`src/rtl/dct_mac_sched.sv`:
```
// rtl/dct_mac_sched.sv - row sequencer for the eight-tap DCT multiply-accumulate units
module dct_mac_sched #(
    parameter int TAPS    = 8,
    parameter int ROWS    = 8,
    parameter int MAC_LAT = 2,
    localparam int CW     = $clog2(TAPS),
    localparam int RW     = (ROWS > 1) ? $clog2(ROWS) : 1
) (
    input  logic          clk,
    input  logic          rst,
    input  logic          ena,
    input  logic          din_valid,
    input  logic          din_sof,
    output logic          din_ready,
    output logic          mac_clr,
    output logic          mac_en,
    output logic [CW-1:0] coef_sel,
    output logic [RW-1:0] row_idx,
    output logic          res_en,
    output logic          res_valid,
    input  logic          res_ready,
    output logic          block_done,
    output logic          busy,
    output logic          err_sof
);

    typedef enum logic [2:0] {
        S_IDLE,
        S_ACC,
        S_DRAIN,
        S_CAPT,
        S_HOLD
    } state_t;

    state_t        state_q, state_d;
    logic [CW-1:0] cnt_q, cnt_d;
    logic [RW-1:0] row_q, row_d;
    logic [2:0]    drain_q, drain_d;
    logic          res_valid_q, res_valid_d;
    logic          block_done_q, block_done_d;
    logic          err_sof_q, err_sof_d;
    logic          acc;

    always_ff @(posedge clk or negedge rst) begin
        if (!rst) begin
            state_q      <= S_IDLE;
            cnt_q        <= '0;
            row_q        <= '0;
            drain_q      <= '0;
            res_valid_q  <= 1'b0;
            block_done_q <= 1'b0;
            err_sof_q    <= 1'b0;
        end else begin
            state_q      <= state_d;
            cnt_q        <= cnt_d;
            row_q        <= row_d;
            drain_q      <= drain_d;
            res_valid_q  <= res_valid_d;
            block_done_q <= block_done_d;
            err_sof_q    <= err_sof_d;
        end
    end

    // Every transition is qualified by ena, either directly or through din_ready.
    always_comb begin
        state_d      = state_q;
        cnt_d        = cnt_q;
        row_d        = row_q;
        drain_d      = drain_q;
        res_valid_d  = res_valid_q;
        block_done_d = 1'b0;
        err_sof_d    = 1'b0;
        din_ready    = 1'b0;
        acc          = 1'b0;
        mac_en       = 1'b0;
        mac_clr      = 1'b0;
        coef_sel     = cnt_q;
        res_en       = 1'b0;

        case (state_q)
            S_IDLE: begin
                din_ready = ena & rst;
                acc       = din_ready & din_valid;
                if (acc && din_sof) begin
                    mac_en   = 1'b1;
                    mac_clr  = 1'b1;
                    coef_sel = '0;
                    cnt_d    = CW'(1);
                    row_d    = '0;
                    state_d  = S_ACC;
                end
            end
            S_ACC: begin
                din_ready = ena & rst;
                acc       = din_ready & din_valid;
                if (acc) begin
                    mac_en = 1'b1;
                    if (din_sof && (row_q != '0 || cnt_q != '0)) begin
                        // Mid-block start of frame: abandon the block and restart it.
                        err_sof_d = 1'b1;
                        mac_clr   = 1'b1;
                        coef_sel  = '0;
                        cnt_d     = CW'(1);
                        row_d     = '0;
                    end else begin
                        mac_clr = (cnt_q == '0);
                        cnt_d   = cnt_q + 1'b1;
                        if (cnt_q == CW'(TAPS - 1)) begin
                            drain_d = '0;
                            state_d = (MAC_LAT > 0) ? S_DRAIN : S_CAPT;
                        end
                    end
                end
            end
            S_DRAIN: begin
                if (ena) begin
                    if (drain_q == 3'(MAC_LAT - 1)) begin
                        drain_d = '0;
                        state_d = S_CAPT;
                    end else begin
                        drain_d = drain_q + 1'b1;
                    end
                end
            end
            S_CAPT: begin
                res_en = ena;
                if (ena) begin
                    res_valid_d = 1'b1;
                    state_d     = S_HOLD;
                end
            end
            S_HOLD: begin
                if (ena && res_ready) begin
                    res_valid_d = 1'b0;
                    if (row_q == RW'(ROWS - 1)) begin
                        block_done_d = 1'b1;
                        row_d        = '0;
                        state_d      = S_IDLE;
                    end else begin
                        row_d   = row_q + 1'b1;
                        state_d = S_ACC;
                    end
                end
            end
            default: state_d = S_IDLE;
        endcase
    end

    assign row_idx    = row_q;
    assign res_valid  = res_valid_q;
    assign block_done = block_done_q & ena;
    assign err_sof    = err_sof_q & ena;
    assign busy       = (state_q != S_IDLE);

endmodule
```
`config.mk`:
```
export PLATFORM = ihp-sg13g2
export DESIGN_NAME = dct_mac_sched
export DESIGN_NICKNAME = d
export VERILOG_FILES = /design/src/rtl/dct_mac_sched.sv
export SDC_FILE = /design/constraint.sdc
export NUM_CORES = 1
export LEC_CHECK = 0
export BUFFER_PORTS_ARGS = -buffer_cell sg13g2_buf_2
export CAP_MARGIN = 20
export CELL_PAD_IN_SITES_DETAIL_PLACEMENT = 1
export CELL_PAD_IN_SITES_GLOBAL_PLACEMENT = 1
export CORE_MARGIN = 24
export CORE_UTILIZATION = 38
export DETAILED_ROUTE_END_ITERATION = 12
export GPL_TIMING_DRIVEN = 1
export PLACE_DENSITY_LB_ADDON = 0.25
export SLEW_MARGIN = 30
export SYNTH_ARGS = -nofsm -noshare
export SYNTH_HDL_FRONTEND = slang
export SYNTH_SLANG_ARGS = --single-unit
```
`constraint.sdc`:
```
create_clock -name clk -period 2.82 [get_ports clk]
set_clock_uncertainty 0.05 [all_clocks]
set_input_delay 0.564 -clock clk [delete_from_list [all_inputs] [get_ports clk]]
set_output_delay 0.564 -clock clk [all_outputs]
set_load 0.01 [all_outputs]
```
# == Word level (Yosys, flattened, before mapping) ==
# Index checks and enable logic that the tools add are counted.
# classes
addsub,3
multipliers,0
n_div,0
magnitude_cmp,0
eq_ne,16
shifts,0
n_mux,46
bitwise,4
n_reduce_logical,19
# op_table
cell,n
two-way mux 3 bit,23
"!= test 2 bit, second input constant",9
one-hot mux 3 bit (2 select lines),3
two-way mux 1 bit,15
one-hot mux 3 bit (5 select lines),1
nonzero test 3 bit,4
AND reduction 5 bit,2
"adder 3 x 1 -> 3 bit, second input constant",3
"equality test 3 bit, second input constant",3
one-hot mux 3 bit (3 select lines),1
AND reduction 8 bit,1
"equality test 3 x 1 -> 1 bit, second input constant",2
"equality test 3 x 2 -> 1 bit, second input constant",2
zero test 3 bit,2
one-hot mux 1 bit (2 select lines),3
AND reduction 3 bit,2
nonzero test 2 bit,3
bitwise AND 1 bit,4
logical AND 1 bit,3
OR reduction 2 bit,1
logical OR 1 bit,1
# totals
ff_bits,15
latch_bits,0
mem_bits_rw,0
mem_bits_ro,0
input_bits,6
output_inout_bits,14
memories,0

# == Logic depth before layout (Yosys ltp) ==
# Gate-level depths: netlist of run 1.
# depth
depth_word,6
ltp_mapped,5

# == Worst setup path before layout of run 1 ==
# OpenSTA, ideal clock, no wires.
# synth_path
path_kind,input to output
from,in ena
to,out coef_sel[0]
arrival_ns,1.079
required_time_ns,2.206
slack_ns,1.127
stages,5
path_buffers,1
path_cell_list,buf_2 and3_1 and2_1 nand2_1 and2_1
# synth_via
elab_chain_cells,5
word_cells_on_any_way,6
# synth_lines
item,line,rtl
start: declaration,11,"input logic ena,"
bitwise AND 1 bit *,"82, 94",
bitwise AND 1 bit *,"83, 95",
logical AND 1 bit,84,if (acc && din_sof) begin
two-way mux 3 bit,84,
one-hot mux 3 bit (2 select lines) *,80,case (state_q)
end: declaration,17,"output logic [CW-1:0] coef_sel,"
# Mark *: on every way between the ends. The rest lies on a longest branch, timed or not.

# == Worst setup path after layout of run 1 ==
# layout_path
from,in rst
to,out mac_en
# layout_via
elab_chain_cells,5
word_cells_on_any_way,6
# layout_lines
item,line,rtl
start: declaration,10,"input logic rst,"
bitwise AND 1 bit *,"82, 94",
bitwise AND 1 bit *,"83, 95",
logical AND 1 bit,84,
two-way mux 1 bit,84,
one-hot mux 1 bit (2 select lines) *,80,
end: declaration,16,"output logic mac_en,"
# Marked as above.

==> flow_metrics.env, run 1 <==
export IMPL_worst_pin_slew_ns=0.275
export IMPL_start_kind="input port"
export IMPL_grt_pass1_wl_um=6440
export IMPL_tap_cells=0
export IMPL_place_area_mm2=0.00193
export IMPL_finalCriticalPeriod_ns=1.90
export IMPL_die_x_um=116
export IMPL_htreeDepth=2
export IMPL_avgSynthCellArea_um2=14.2
export IMPL_power_density_mw_per_mm2=346
export IMPL_drive_above_1_share_pct=18.0
export IMPL_relSlewSlack_pct=89.1
export IMPL_wl_per_cell_um=27.3
export IMPL_min_path_type="reg -> reg"
export IMPL_status="finished clean"
export IMPL_gr_total_overflow=0
export IMPL_drc=0
export IMPL_cts_tree="done"
export IMPL_cpPeakStageDelay_ns=0.26
export IMPL_cap_violations=0
export IMPL_numCtsBuffers=5
export IMPL_drt_metal2_wl_um=2150
export IMPL_diodes=0
export IMPL_cts_buffer_depth=2
export IMPL_p_leak_nw=139
export IMPL_syn_num_nets=128
export IMPL_final_area_mm2=0.00198
export IMPL_endpoint_kind="output pin"
export IMPL_critPathRequiredTime_ns=2.21
export IMPL_totalWireLength_um=4100
export IMPL_synth_area_mm2=0.00174
export IMPL_finalHoldViolCount=0
export IMPL_synth_area_leaders="dfrbpq_1 (42%), and2_1 (5.7%), o21ai_1 (5.2%), nand2_1 (4.6%), a21oi_1 (4.2%)"
export IMPL_drtAntennaViolNets=0
export IMPL_setup_tns_final_ns=0
export IMPL_metal4_length_um=157
export IMPL_clkTransAtPathRegs_ns=0.05
export IMPL_initial_utilization_pct=40.2
export IMPL_crit_slowest_cell="nor4_2"
export IMPL_clk_latency_ns=0.19
export IMPL_crit_top_cell="buf_2"
export IMPL_post_route_period_util_pct=67.4
export IMPL_cts_hold_buf=0
export IMPL_ios=20
export IMPL_yosysSeqAreaShare_pct=42.3
export IMPL_worst_endpoint_arrival_ns=1.29
export IMPL_grt_use_total_pct=4.32
export IMPL_die_y_um=116
export IMPL_cts_sinks=15
export IMPL_yosysTopAreaCellShare_pct=42.3
export IMPL_antenna_found_initial=0
export IMPL_ys_warn_count=1
export IMPL_syn_to_final_growth_pct=13.9
export IMPL_globalplace_congestion=0.472
export IMPL_drv_fanout=0
export IMPL_synthCells=122
export IMPL_drv_slew=0
export IMPL_dp_hpwl_um=3210
export IMPL_path_max_fanout=7
export IMPL_fillers=327
export IMPL_rows=17
export IMPL_wl_metal3_um=1790
export IMPL_cts_setup_buffers=0
export IMPL_dr_pass1_iters=4
export IMPL_yosysTopAreaCell="dfrbpq_1"
export IMPL_rsz0062_at_grt="false"
export IMPL_clock_fmax_mhz=526
export IMPL_vias=981
export IMPL_root_buffer="buf_2"
export IMPL_drt_initial_drc_count=65
export IMPL_setup_viol=0
export IMPL_grt_start_max_net_pins=9
export IMPL_dieArea_mm2=0.0134
export IMPL_cts_resized=0
export IMPL_synth_cell_type_count=24
export IMPL_io_buffers=19
export IMPL_irDropWorstVdd_mv=1.73
export IMPL_crit_type="in -> out"
export IMPL_mostFrequentLayoutCells="buf_2 (24), dfrbpq_1 (15), nand2_1 (11), and2_1 (11), o21ai_1 (10)"
export IMPL_viasPerCell=6.54
export IMPL_crit_chain="buf_2 -> nand3_1 -> nor4_2 -> buf_2"
export IMPL_fp_coreArea_mm2=0.00432
export IMPL_ys_ff_latch=15
export IMPL_grt_pass1_vias=1011
export IMPL_layout_commonest_cell="buf_2"
export IMPL_fin_nets=157
==> final cells by class <==
type	count	area [um^2]	area share (%)
Clock buffer	5	45.4	2.29
Sequential cell	15	735	37.2
Timing Repair Buffer	26	223	11.3
Multi-Input combinational cell	96	931	47.1
Clock inverter	1	5.44	0.275
Inverter	7	38.1	1.93
==> metal layers <==
| layer | up-vias | share of wire (%) | track usage (%) |
|---|---|---|---|
| Metal1 | 494 | - | - |
| Metal2 | 460 | 52 | 11.0 |
| Metal3 | 27 | 44 | 6.79 |
| Metal4 | 0 | 3.8 | 0 |
| Metal5 | - | 0 | 0 |
==> worst paths after layout <==
path	depth (start not counted)	startpoint	slack [ns]	to
setup / recovery	4	rst	0.92	mac_en
hold / removal	2	drain_q[2]$_DFFE_PN0P_	0.26	drain_q[1]$_DFFE_PN0P_
setup reg to reg	5	state_q[1]$_DFFE_PN0P_	1.58	drain_q[2]$_DFFE_PN0P_
min in group asynchronous	1	rst	0.55	cnt_q[2]$_DFFE_PN0P_
hold reg to reg	2	drain_q[2]$_DFFE_PN0P_	0.26	drain_q[1]$_DFFE_PN0P_
max in group asynchronous	3	rst	1.67	drain_q[2]$_DFFE_PN0P_
==> power breakdown <==
group / switching, mW / total, mW / internal, mW
Clock: 0.0512 / 0.0875 / 0.0361
Combinational: 0.102 / 0.188 / 0.0859
Sequential: 0.0426 / 0.410 / 0.367
==> flip-flops by register name (all words and copies together) (netlist names) <==
name,count
cnt_q,3
state_q,3
block_done_q,1
err_sof_q,1
res_valid,1
row_idx,3
drain_q,3
==> critical path: cells and delay by family <==
kind / cells / cell delay, ns
buffers and inverters: 2 / 0.26
AND/OR/NAND/NOR: 2 / 0.46
==> kinds of logic (layout without fill, tap and decap cells) <==
kind of cell    Yosys count  after routing  synth area share [%]
simple gates             68             68                  36.9
buf+inv                  11             39                  4.08
compound gates           27             27                  15.9
flops                    15             15                  42.3
xor+xnor                  1              1                 0.836
==> cells in the mapped netlist <==
master / number
a21oi_2: 1
inv_1: 7
nand2b_1: 6
a22oi_1: 4
nor2_1: 9
nor4_1: 4
or3_1: 2
buf_2: 2
nor2b_1: 5
nand3_1: 8
and2_1: 11
a221oi_1: 2
nor3_1: 4
nand4_1: 1
a21o_1: 2
a21oi_1: 8
xor2_1: 1
buf_1: 2
dfrbpq_1: 15
nand3b_1: 1
nand2_1: 11
nor4_2: 2
and3_1: 4
o21ai_1: 10
==> through the flow <==
step                      worst slack (ns)  utilization, %  hold slack [ns]  cells  total power, mW
after floorplan                       1.13               -            0.229    122            0.525
after global placement               0.934            44.6            0.249    144            0.597
after detailed placement             0.917            44.6            0.252    144            0.603
after CTS                            0.920            45.8            0.266    150            0.692
after global routing                 0.843            45.8            0.278    150            0.725
final                                0.919            45.8            0.263    150            0.685
Note: power is estimated with default switching activity, not from simulation.
==> run 2: changes to the inputs <==
- clock period: 2.82 -> 1.79 ns (I/O delays scaled with it)
==> flow_metrics.env, run 2 (synthesized netlist as in run 1, its figures left out) <==
export IMPL_clock_fmax_mhz=661
export IMPL_diodes=0
export IMPL_p_leak_nw=136
export IMPL_dp_hpwl_um=3170
export IMPL_wl_metal3_um=1750
export IMPL_cts_hold_buf=0
export IMPL_drtAntennaViolNets=0
export IMPL_ff_latch_area_um2=735
export IMPL_drive_above_1_share_pct=18.0
export IMPL_grt_pass1_wl_um=6670
export IMPL_grt_pass1_vias=1031
export IMPL_syn_to_final_growth_pct=13.9
export IMPL_critPathRequiredTime_ns=1.38
export IMPL_fin_nets=157
export IMPL_die_x_um=116
export IMPL_vias=1003
export IMPL_mostFrequentLayoutCells="buf_2 (24), dfrbpq_1 (15), nand2_1 (11), and2_1 (11), o21ai_1 (10)"
export IMPL_cts_tree="done"
export IMPL_metal4_length_um=67
export IMPL_crit_type="in -> out"
export IMPL_viasPerCell=6.69
export IMPL_finalCriticalPeriod_ns=1.51
export IMPL_htreeDepth=2
export IMPL_setup_tns_final_ns=0
export IMPL_fillers=334
export IMPL_min_path_type="reg -> reg"
export IMPL_start_kind="input port"
export IMPL_layout_commonest_cell="buf_2"
export IMPL_grt_start_max_net_pins=9
export IMPL_dr_max_layer_used="Metal5"
export IMPL_cts_sinks=15
export IMPL_cap_violations=0
export IMPL_wl_per_cell_um=26.7
export IMPL_clkTransAtPathRegs_ns=0.05
export IMPL_setup_viol=0
export IMPL_total_power_mw=1.07
export IMPL_drc=0
export IMPL_fp_coreArea_mm2=0.00432
export IMPL_post_route_period_util_pct=84.5
export IMPL_clk_latency_ns=0.19
export IMPL_drt_initial_drc_count=91
export IMPL_grt_use_total_pct=4.43
export IMPL_totalWireLength_um=4010
export IMPL_cts_resized=0
export IMPL_endpoint_kind="output pin"
export IMPL_antenna_found_initial=0
export IMPL_die_y_um=116
export IMPL_dieArea_mm2=0.0134
export IMPL_drv_fanout=0
export IMPL_power_density_mw_per_mm2=541
export IMPL_rows=17
export IMPL_rsz0062_at_grt="false"
export IMPL_gr_total_overflow=0
export IMPL_drv_slew=0
export IMPL_status="finished clean"
export IMPL_multi_input_area_um2=931
export IMPL_path_max_fanout=7
export IMPL_cts_buffer_depth=2
export IMPL_worst_endpoint_arrival_ns=1.10
export IMPL_finalHoldViolCount=0
export IMPL_io_buffers=19
export IMPL_cts_setup_buffers=0
export IMPL_numCtsBuffers=5
export IMPL_irDropWorstVdd_mv=2.37
export IMPL_drt_metal2_wl_um=2170
export IMPL_ios=20
export IMPL_root_buffer="buf_2"
export IMPL_dr_pass1_iters=4
export IMPL_initial_utilization_pct=40.2
export IMPL_tap_cells=0
export IMPL_relSlewSlack_pct=88.2
export IMPL_globalplace_congestion=0.473
export IMPL_worst_pin_slew_ns=0.296
export IMPL_whs_ns=0.271
-- run 2: layer usage --
layer / global-route usage, % / vias up
Metal1: - / 498
Metal2: 10.9 / 470
Metal3: 7.21 / 31
Metal4: 0 / 4
Metal5: 0 / -
-- run 2: layout make-up --
type / count / share of cell area, %
Timing Repair Buffer: 26 / 11.3
Clock buffer: 5 / 2.29
Inverter: 7 / 1.93
Sequential cell: 15 / 37.2
Clock inverter: 1 / 0.275
Multi-Input combinational cell: 96 / 47.1
-- run 2: worst max-delay path: stages --
cell,delay [ns]
buf_2,0.11
nand3_1,0.20
nor4_2,0.28
buf_2,0.16
-- run 2: final timing paths --
kind                                          end              startpoint  slack, ns  cells after the start
max reg2reg                drain_q[2]$_DFFE_PN0P_  state_q[1]$_DFFE_PN0P_       0.53                      5
min reg2reg                 res_valid$_DFFE_PN0P_   res_valid$_DFFE_PN0P_       0.27                      1
max in group asynchronous  drain_q[2]$_DFFE_PN0P_                     rst       0.86                      3
max                                        mac_en                     rst       0.28                      4
min                         res_valid$_DFFE_PN0P_   res_valid$_DFFE_PN0P_       0.27                      1
min in group asynchronous     err_sof_q$_DFF_PN0_                     rst       0.35                      1
-- run 2: where the power goes --
group	internal [mW]	switching, mW	total (mW)
clock	0.0568	0.0796	0.137
combinational	0.134	0.152	0.286
sequential	0.578	0.0699	0.648
total	0.769	0.302	1.07
-- run 2: metrics by stage --
stage	instances	setup WS [ns]	util (%)	cell area (um^2)
final	150	0.277	45.8	1980
after global routing	150	0.178	45.8	1980
after detailed placement	144	0.278	44.6	1930
after CTS	150	0.278	45.8	1980
after global placement	144	0.336	44.6	1930
after floorplan	122	0.509	-	1740
